--- src/rtl/score_bcd_accum.sv ---
// Multi-digit BCD score accumulator: edge-detected scoring events are added
// digit-serially, clamped at all-9s, and tracked against a high score.
module score_bcd_accum #(
  parameter int DIGITS = 4,
  parameter int PTR_W  = 3
) (
  input  logic                clock,
  input  logic                reset,
  input  logic                clear,
  input  logic                score_toggle,
  input  logic [3:0]          add_amount,
  output logic [4*DIGITS-1:0] score,
  output logic [4*DIGITS-1:0] high_score,
  output logic                busy,
  output logic                new_high,
  output logic                saturated,
  output logic                overrun
);

  localparam int W = 4 * DIGITS;
  localparam logic [W-1:0] NINES = {DIGITS{4'h9}};
  localparam logic [PTR_W-1:0] LAST_IDX = PTR_W'(DIGITS - 1);

  typedef enum logic [1:0] {IDLE, ADD, CHECK} state_t;

  state_t           state;
  logic             toggle_q;
  logic             pending;
  logic [3:0]       pend_amt;
  logic [3:0]       amt;
  logic             carry;
  logic [PTR_W-1:0] idx;
  logic [W-1:0]     work;

  logic             event_hit;
  logic [3:0]       amt_clamped;
  logic [3:0]       cur_digit;
  logic [4:0]       digit_sum;
  logic [3:0]       digit_next;
  logic [W-1:0]     digit_mask;
  logic [W-1:0]     work_next;
  logic [W-1:0]     commit_value;

  assign event_hit   = score_toggle & ~toggle_q;
  assign amt_clamped = (add_amount > 4'd9) ? 4'd9 : add_amount;
  assign busy        = (state != IDLE);

  // One BCD digit of the running sum; the amount only enters at the ones digit.
  always_comb begin
    cur_digit    = 4'(work >> {idx, 2'b00});
    digit_sum    = {1'b0, cur_digit} + {1'b0, (idx == '0) ? amt : 4'd0} + {4'b0, carry};
    digit_next   = (digit_sum > 5'd9) ? 4'(digit_sum - 5'd10) : digit_sum[3:0];
    digit_mask   = W'(4'hF) << {idx, 2'b00};
    work_next    = (work & ~digit_mask) | (W'(digit_next) << {idx, 2'b00});
    commit_value = carry ? NINES : work;
  end

  always_ff @(posedge clock or posedge reset) begin
    if (reset) begin
      state      <= IDLE;
      toggle_q   <= 1'b0;
      pending    <= 1'b0;
      pend_amt   <= 4'd0;
      amt        <= 4'd0;
      carry      <= 1'b0;
      idx        <= '0;
      work       <= '0;
      score      <= '0;
      high_score <= '0;
      new_high   <= 1'b0;
      saturated  <= 1'b0;
      overrun    <= 1'b0;
    end else begin
      toggle_q <= score_toggle;
      if (clear) begin
        state     <= IDLE;
        pending   <= 1'b0;
        carry     <= 1'b0;
        idx       <= '0;
        score     <= '0;
        new_high  <= 1'b0;
        saturated <= 1'b0;
        overrun   <= 1'b0;
      end else begin
        // Events arriving mid-addition queue one deep; a second is lost.
        if (state != IDLE && event_hit) begin
          if (!pending) begin
            pending  <= 1'b1;
            pend_amt <= amt_clamped;
          end else begin
            overrun <= 1'b1;
          end
        end

        case (state)
          IDLE: begin
            if (pending || event_hit) begin
              work  <= score;
              amt   <= pending ? pend_amt : amt_clamped;
              idx   <= '0;
              carry <= 1'b0;
              state <= ADD;
              // A fresh edge while draining the queued event takes its place.
              pending <= pending && event_hit;
              if (pending && event_hit) pend_amt <= amt_clamped;
            end
          end
          ADD: begin
            work  <= work_next;
            carry <= (digit_sum > 5'd9);
            if (idx == LAST_IDX) state <= CHECK;
            else                 idx   <= idx + 1'b1;
          end
          CHECK: begin
            score <= commit_value;
            if (carry) saturated <= 1'b1;
            // Packed BCD orders the same as its binary reading.
            if (commit_value > high_score) begin
              high_score <= commit_value;
              new_high   <= 1'b1;
            end
            state <= IDLE;
          end
          default: state <= IDLE;
        endcase
      end
    end
  end

endmodule

--- config.mk ---
export PLATFORM = ihp-sg13g2
export DESIGN_NAME = score_bcd_accum
export DESIGN_NICKNAME = d
export VERILOG_FILES = /design/src/rtl/score_bcd_accum.sv
export SDC_FILE = /design/constraint.sdc
export NUM_CORES = 1
export LEC_CHECK = 0
export BUFFER_PORTS_ARGS = -buffer_cell sg13g2_buf_1
export CORE_MARGIN = 30
export CORE_UTILIZATION = 54
export CTS_CLUSTER_DIAMETER = 200
export DETAILED_ROUTE_END_ITERATION = 6
export GPL_ROUTABILITY_DRIVEN = 1
export PLACE_DENSITY = 0.78
export REMOVE_ABC_BUFFERS = 1
export SYNTH_ARGS = -nofsm -noshare
export SYNTH_HDL_FRONTEND = slang
export SYNTH_SLANG_ARGS = --single-unit
--- constraint.sdc ---
create_clock -name clock -period 1.5 [get_ports clock]
set_input_delay 0.075 -clock clock [delete_from_list [all_inputs] [get_ports clock]]
set_output_delay 0.075 -clock clock [all_outputs]
set_load 0.005 [all_outputs]
==> flow_summary.ini, run 1 <==
[run_status]
status = complete, but fails checks
failed_checks = fanout limit, setup timing

[timing]
setup_slack_ns = -0.260
clock_skew_ns = 0.00699
min_period_over_period_pct = 117
rsz0062_at_grt = yes
drv_fanout = 1
final-setup-viol-count = 34
hold_viol = 0
max_freq_ghz = 0.568
worstMarginPinSlew_ns = 0.392
drv_slew = 0
fin_crit_ns = 1.76
relSlewSlack_pct = 84.4

[pwr]
ir_drop_mv = 11.5
clkPwrFrac_pct = 23.3
pwr-share-seq_pct = 46.2
power_switching_w = 0.00158
netSwitchingFraction_pct = 27.1
p_leak_nw = 338
power_w = 0.00583
p_per_area_nw_per_um2 = 598
combPwrFrac_pct = 30.5
p_int_w = 0.00425

[floorplanning]
die-area_um2 = 32300
pin_count = 44
tap-cell-count = 0
fp-row-count = 31
core-area_um2 = 14000
initial_utilization_pct = 55.4
die_w_um = 180
dieHeight_um = 180

[detailed_routing]
drtIter0Drc = 354
routedWlPerCell_um = 27.3
first_pass_iters = 4
via_per_inst = 6.64
drc = 0
highest_layer = Metal5
wl_metal2_mm = 10.0
antenna_left = 0
wl_metal3_mm = 7.43
vias = 4710
dr_wl_metal4_mm = 1.84
wl_mm = 19.4

[grt]
grt_pass1_vias = 4508
grt_usage_pct = 8.16
grt_pass1_wl_mm = 29.9
grt.overflow.total = 0
antenna_found_initial = 0
grt_max_degree = 17

[place]
dp_hpwl_mm = 14.7
place_inst = 660
io_buffers = 43
gp_congestion = 0.505
place_area_um2 = 8900

[final_layout]
post-route-util_pct = 69.6
antennaDiodeCount = 0
fin_nets = 706
instances_no_fill = 709
n_fill_cell = 635
fin_area_um2 = 9750
layout_commonest_cell = buf_1
layout_common_cells = 173 x buf_1, 62 x dfrbpq_1, 60 x o21ai_1
drive_above_1_share_pct = 11.7
area_growth_pct = 25.7

[cts]
cts_buffers = 17
htreeDepth = 4
clk_path_buf_depth = 2
path_clk_slew_ns = 0.03
cts_sinks = 67
cts_tree = built
clock_latency_ns = 0.34
clk_root_buffer_cell = buf_4

[yosys]
synth.distinct_cells = 36
yosys_register_bits = 67
netlist_area_um2 = 7750
syn_inst = 500
synthFlopType = dfrbpq_1
syn_avg_cell_area_um2 = 15.5
yosysSeqAreaShare_pct = 42.3
ys_warn_count = 1

[setup_path]
path_class = register to register
arrival_ns = 1.96
worst_setup_path_end_kind = register
startpoint_type = register
cp.required_ns = 1.70
crit_path_max_fanout = 5
rr_worst_depth = 11

[hold_path]
min_path_type = primary input to async pin

[flow_run]
drv_cap = 0
## layer usage
layer | vias to the layer above | global-route usage [%]
Metal3 | 310 | 11.1
Metal4 | 11 | 0.703
Metal5 | - | 0
Metal1 | 2224 | -
Metal2 | 2165 | 22.1
## what timing repair did
| item | in CTS | in global routing |
|---|---|---|
| hold buffers | 3 | 0 |
| setup buffers | 11 | 6 |
| pin swaps | 32 | 20 |
| resized for setup | 22 | 15 |
| setup endpoints to repair | 30 | 38 |
| endpoints found under the hold margin | 3 | 0 |
## critical path, stage by stage (launching register included)
cell	delay [ns]
dfrbpq_2	0.20
buf_8	0.08
nor3_2	0.11
and3_1	0.20
o21ai_1	0.17
buf_1	0.12
nand4_1	0.05
nand4_1	0.17
nor4_2	0.21
a221oi_1	0.13
buf_2	0.12
o21ai_1	0.08
## final cells by class
class	instances	area [um2]	share of cell area (%)
Inverter	31	178	1.82
Sequential cell	67	3290	33.8
Timing Repair Buffer	216	1890	19.4
Clock inverter	13	70.8	0.726
Clock buffer	17	392	4.02
Multi-Input combinational cell	365	3930	40.3
## flip-flops by register name, summed over array words and instances (netlist names), 2 cells and up
register / cells
high_score: 16
score: 16
work: 16
amt: 4
idx: 3
state: 2
pend_amt: 4
## cells in the mapped netlist (7+ instances only)
library cell / n / area (um2)
dfrbpq_1: 67 / 3280
a21oi_1: 27 / 245
nor2_1: 36 / 261
or2_1: 13 / 118
mux2_1: 26 / 472
nand2b_1: 17 / 154
buf_4: 7 / 102
o21ai_1: 60 / 544
nand2_1: 44 / 319
buf_1: 20 / 145
inv_1: 28 / 152
and3_1: 7 / 88.9
nand4_1: 8 / 87.1
nor2b_1: 11 / 99.8
nand3_1: 20 / 181
xnor2_1: 9 / 131
and2_1: 7 / 63.5
a221oi_1: 12 / 174
nor3_1: 10 / 90.7
a22oi_1: 23 / 250
## stage by stage
stage,setup slack (ns),hold WS (ns),setup TNS (ns)
2_1_floorplan,-0.847,0.107,-16.68
3_3_place_gp,-0.219,0.174,-4.64
3_5_place_dp,-0.246,0.179,-5.77
4_1_cts,-0.165,0.0246,-3.41
5_1_grt,-0.333,0.0147,-7.64
6_report,-0.260,0.0276,-4.78
## power groups by stage
stage / clock network [W] / logic, W / registers [W]
global route: 0.00144 / 0.00192 / 0.00270
floorplan: 0 / 0.000868 / 0.00270
detailed placement: 0 / 0.00153 / 0.00270
finish: 0.00136 / 0.00178 / 0.00269
CTS: 0.00136 / 0.00166 / 0.00268
global placement: 0 / 0.00147 / 0.00270
## cells by family after synthesis
logic type	share of synthesized area, %
AO/OA/AOI/OAI	16.8
XOR/XNOR	2.06
buffers and inverters	7.63
flip-flops	42.3
multiplexers	8.54
AND/OR/NAND/NOR	22.6
## worst paths after layout
check | start | slack, ns | end
hold / removal | reset | 0.03 | high_score[11]$_DFFE_PP0P_
min in group clock | add_amount[0] | 0.04 | pend_amt[0]$_DFFE_PP0N_
setup reg to reg | idx[0]$_DFFE_PP0P_ | -0.26 | work[11]$_DFFE_PP0P_
max in group asynchronous | reset | 1.00 | high_score[4]$_DFFE_PP0P_
hold reg to reg | saturated$_DFFE_PP0P_ | 0.29 | saturated$_DFFE_PP0P_
setup / recovery | idx[0]$_DFFE_PP0P_ | -0.26 | work[11]$_DFFE_PP0P_
Power figures use the tool's default switching activity.
==> run 2: changes to the inputs <==
CORE_MARGIN = 35   (was 30)
==> flow_summary.ini, run 2 (same netlist as run 1, synthesis figures left out) <==
[floorplanning]
initial_utilization_pct = 57.2
core-area_um2 = 13600
die-area_um2 = 36000
fp-row-count = 30
tap-cell-count = 0
die_w_um = 190
dieHeight_um = 190
pin_count = 44

[cts]
path_clk_slew_ns = 0.03
htreeDepth = 4
cts_sinks = 67
cts_buffers = 17
clk_path_buf_depth = 2
clk_root_buffer_cell = buf_4
cts_tree = built
clock_latency_ns = 0.34

[setup_path]
worst_setup_path_end_kind = register
r2r_slack_ns = -0.23
startpoint_type = register
path_class = register to register
arrival_ns = 1.94
crit_path_max_fanout = 4
cp.required_ns = 1.71

[detailed_routing]
drc = 0
wl_mm = 20.6
vias = 4845
antenna_left = 0
dr_wl_metal4_mm = 2.12
first_pass_iters = 5
routedWlPerCell_um = 27.8
wl_metal2_mm = 9.84
wl_metal3_mm = 8.55
drtIter0Drc = 366
via_per_inst = 6.54

[pwr]
p_leak_nw = 296
p_per_area_nw_per_um2 = 593
ir_drop_mv = 9.75

[timing]
drv_fanout = 1
final-setup-viol-count = 34
drv_slew = 0
setup_slack_ns = -0.234
min_period_over_period_pct = 116
relSlewSlack_pct = 84.0
fin_crit_ns = 1.73
clock_skew_ns = 0.00344
max_freq_ghz = 0.577
rsz0062_at_grt = yes
hold_viol = 0
worstMarginPinSlew_ns = 0.401

[final_layout]
layout_commonest_cell = buf_1
reg_top3 = high_score: 16 flops, score: 16 flops, work: 16 flops
drive_above_1_share_pct = 11.1
instances_no_fill = 741
fin_nets = 738
layout_common_cells = 205 x buf_1, 62 x dfrbpq_1, 60 x o21ai_1
area_growth_pct = 28.3
n_fill_cell = 593
antennaDiodeCount = 0
fin_area_um2 = 9950

[place]
place_area_um2 = 9100
dp_hpwl_mm = 15.7
gp_congestion = 0.484
place_inst = 683
io_buffers = 43

[grt]
grt_pass1_wl_mm = 31.3
grt_pass1_vias = 4707
grt.overflow.total = 0
grt_usage_pct = 7.42
grt_max_degree = 17
antenna_found_initial = 0

[hold_path]
min_path_type = primary input to register

[run_status]
failed_checks = fanout limit, setup timing
status = complete, but fails checks

[flow_run]
drv_cap = 0
## run 2: cell count changes in the layout (fill, tap and decap cells not counted), moves of 2 or more
cell	before	now
buf_1	173	205
buf_8	30	26
buf_2	23	25
inv_2	2	4
## run 2: path summary, 6_finish.rpt
check	start	end	cells past startpoint
setup / recovery	idx[0]$_DFFE_PP0P_	work[15]$_DFFE_PP0P_	11
hold / removal	add_amount[0]	pend_amt[0]$_DFFE_PP0N_	3
setup reg to reg	idx[0]$_DFFE_PP0P_	work[15]$_DFFE_PP0P_	11
hold reg to reg	saturated$_DFFE_PP0P_	saturated$_DFFE_PP0P_	2
max in group asynchronous	reset	score[11]$_DFFE_PP0P_	6
min in group asynchronous	reset	pend_amt[2]$_DFFE_PP0N_	2
## run 2: cell type report
class                           count  area [um2]  share of cell area [%]
Timing Repair Buffer              248        2100                    21.1
Sequential cell                    67        3290                    33.1
Inverter                           31         176                    1.77
Clock inverter                     13        70.8                   0.711
Clock buffer                       17         392                    3.94
Multi-Input combinational cell    365        3920                    39.4
## run 2: metal layers
layer	global-route usage [%]	share of wire [%]	vias to the layer above
Metal4	0.586	10	14
Metal1	-	-	2290
Metal2	18.3	48	2206
Metal5	0	0.35	-
Metal3	11.5	42	335
## run 2: repair_timing
| item | in CTS | in global routing |
|---|---|---|
| resized for setup | 14 | 11 |
| endpoints found under the hold margin | 5 | 0 |
| hold buffers | 3 | 0 |
| endpoints found under the setup margin | 31 | 34 |
| pin swaps | 25 | 26 |
| setup buffers | 14 | 11 |
## run 2: where the power goes
group	total [W]	internal, W	switching (W)
combinational	0.00184	0.000875	0.000966
sequential	0.00269	0.00259	0.000103
clock	0.00137	0.000830	0.000537
total	0.00590	0.00429	0.00161
## run 2: through the flow
step	hold WS [ns]	TNS [ns]	power [W]	utilization (%)	worst slack (ns)
after global placement	0.175	-4.62	0.00420	67.1	-0.194
after detailed placement	0.176	-7.22	0.00429	67.2	-0.299
after global routing	0.0138	-8.40	0.00614	73.4	-0.289
after floorplan	0.107	-16.68	0.00357	-	-0.847
after CTS	0.00627	-4.00	0.00582	72.5	-0.199
final	0.0249	-5.60	0.00590	73.4	-0.234
## run 2: worst max-delay path: stages (launching register included)
cell      delay [ns]
dfrbpq_2        0.22
buf_2           0.10
mux4_1          0.25
inv_2           0.04
a221oi_1        0.07
buf_2           0.11
or3_1           0.17
and3_1          0.11
nor4_2          0.19
a221oi_1        0.12
buf_2           0.12
o21ai_1         0.09
==> run 3: changes to the inputs <==
RECOVER_POWER = 25   (was default)
==> flow_summary.ini, run 3 (same netlist as run 1, synthesis figures left out) <==
[run_status]
status = complete, but fails checks
failed_checks = fanout limit, setup timing

[hold_path]
worstHoldStart = add_amount[0]
min_to = pend_amt[0]$_DFFE_PP0N_
min_path_cells = 3
min_path_type = primary input to register

[grt]
grt_usage_pct = 7.42
grt.overflow.total = 0
antenna_found_initial = 0
grt_pass1_wl_mm = 31.3
grt_pass1_vias = 4707
grt_max_degree = 17

[floorplanning]
fp-row-count = 30
die_w_um = 190
die-area_um2 = 36000
initial_utilization_pct = 57.2
tap-cell-count = 0
core-area_um2 = 13600
pin_count = 44
dieHeight_um = 190

[detailed_routing]
vias = 4836
routedWlPerCell_um = 27.7
antenna_left = 0
wl_mm = 20.5
wl_metal3_mm = 8.55
wl_metal2_mm = 9.77
via_per_inst = 6.53
drtIter0Drc = 367
first_pass_iters = 5
drc = 0
dr_wl_metal4_mm = 2.13

[setup_path]
crit_path_max_fanout = 4
timing.critical_path.mode_cell = buf_2
crit_slowest_cell = mux4_1
arrival_ns = 1.93
path_cells = buf_2 -> mux4_1 -> inv_2 -> a221oi_1 -> buf_2 -> or3_1 -> and3_1 -> nor4_2 -> a221oi_1 -> buf_2 -> o21ai_1
r2r_slack_ns = -0.23
worst_setup_path_end_kind = register
r2r_end = work[15]$_DFFE_PP0P_
rr_worst_depth = 11
worst-path-buf-inv = 4
cp_slowest_stage_delay_ns = 0.25
cpLargestDelayFamily = simple AND/OR/NAND/NOR gates
startpoint_type = register
path_class = register to register
cp.required_ns = 1.71
r2r_start = idx[0]$_DFFE_PP0P_

[timing]
final-setup-viol-count = 34
drv_slew = 0
max_freq_ghz = 0.579
relSlewSlack_pct = 84.4
rsz0062_at_grt = yes
hold_viol = 0
worstMarginPinSlew_ns = 0.391
fin_tns_setup_ns = -5.49
drv_fanout = 1
fin_crit_ns = 1.73
setup_slack_ns = -0.229
fin_hold_ws_ns = 0.0264
min_period_over_period_pct = 115
clock_skew_ns = 0.00345

[place]
dp_hpwl_mm = 15.7
gp_congestion = 0.484
pre_cts_ws_ns = -0.299
io_buffers = 43
place_inst = 683

[flow_run]
drv_cap = 0

[final_layout]
antennaDiodeCount = 0
layout_common_cells = 207 x buf_1, 62 x dfrbpq_1, 60 x o21ai_1
reg_top3 = high_score: 16 flops, score: 16 flops, work: 16 flops
area_growth_pct = 28.0
fin_nets = 738
instances_no_fill = 741
drive_above_1_share_pct = 10.8
n_fill_cell = 596
layout_commonest_cell = buf_1

[pwr]
netSwitchingFraction_pct = 27.2
pwr-share-seq_pct = 45.7
p_leak_nw = 296
p_per_area_nw_per_um2 = 594
combPwrFrac_pct = 31.2
power_switching_w = 0.00160
clkPwrFrac_pct = 23.1
ir_drop_mv = 9.81
p_int_w = 0.00429

[cts]
cts_tree = built
cts_buffers = 17
path_clk_slew_ns = 0.03
clock_latency_ns = 0.33
htreeDepth = 4
clk_path_buf_depth = 2
cts_sinks = 67
clk_root_buffer_cell = buf_4
run 3: changes by cell type in the layout (fill, tap and decap cells not counted):
cell	previous run	this run
buf_4	5	4
buf_1	205	207
buf_8	26	25
run 3: worst min-delay path, stage by stage:
cell and delay (ns):
buf_1 0.05, nand2b_1 0.08, mux2_1 0.10
run 3: stage by stage:
step | util [%] | instance area [um2] | power (W)
floorplan | - | 7340 | 0.00357
global placement | 67.1 | 9090 | 0.00420
detailed placement | 67.2 | 9100 | 0.00429
CTS | 72.5 | 9820 | 0.00582
global route | 73.2 | 9920 | 0.00613
finish | 73.2 | 9920 | 0.00589
run 3: how the worst max path moves through the flow:
| stage | startpoint | to | depth (start not counted) |
|---|---|---|---|
| 4_1_cts | idx[0]$_DFFE_PP0P_ | work[15]$_DFFE_PP0P_ | 12 |
| 3_3_place_gp | idx[0]$_DFFE_PP0P_ | work[15]$_DFFE_PP0P_ | 11 |
| 3_5_place_dp | idx[0]$_DFFE_PP0P_ | work[15]$_DFFE_PP0P_ | 11 |
| 2_1_floorplan | carry$_DFFE_PP0P_ | high_score[0]$_DFFE_PP0P_ | 8 |
| 5_1_grt | idx[0]$_DFFE_PP0P_ | work[15]$_DFFE_PP0P_ | 10 |
| 6_report | idx[0]$_DFFE_PP0P_ | work[15]$_DFFE_PP0P_ | 11 |
run 3: what timing repair did:
action	CTS	global route
hold buffers	3	0
endpoints found under the hold margin	5	0
endpoints found under the setup margin	31	34
setup buffers	14	11
resized for setup	14	11
pin swaps	25	26
run 3: power by group through the flow:
stage / Combinational [W] / Sequential [W] / Clock [W]
after floorplan: 0.000868 / 0.00270 / 0
after global placement: 0.00150 / 0.00270 / 0
after detailed placement: 0.00158 / 0.00271 / 0
after CTS: 0.00175 / 0.00269 / 0.00138
after global routing: 0.00198 / 0.00270 / 0.00145
final: 0.00184 / 0.00269 / 0.00136
run 3: final cells by class:
type                            count  area (um2)  share of cell area (%)
Clock inverter                     13        70.8                   0.713
Multi-Input combinational cell    365        3920                    39.5
Timing Repair Buffer              248        2080                    21.0
Inverter                           31         176                    1.77
Sequential cell                    67        3290                    33.2
Clock buffer                       17         392                    3.95
run 3: metal layers:
layer	global-route usage, %	share of wire, %
Metal2	18.3	48
Metal3	11.5	42
Metal4	0.586	10
Metal5	0	0.40
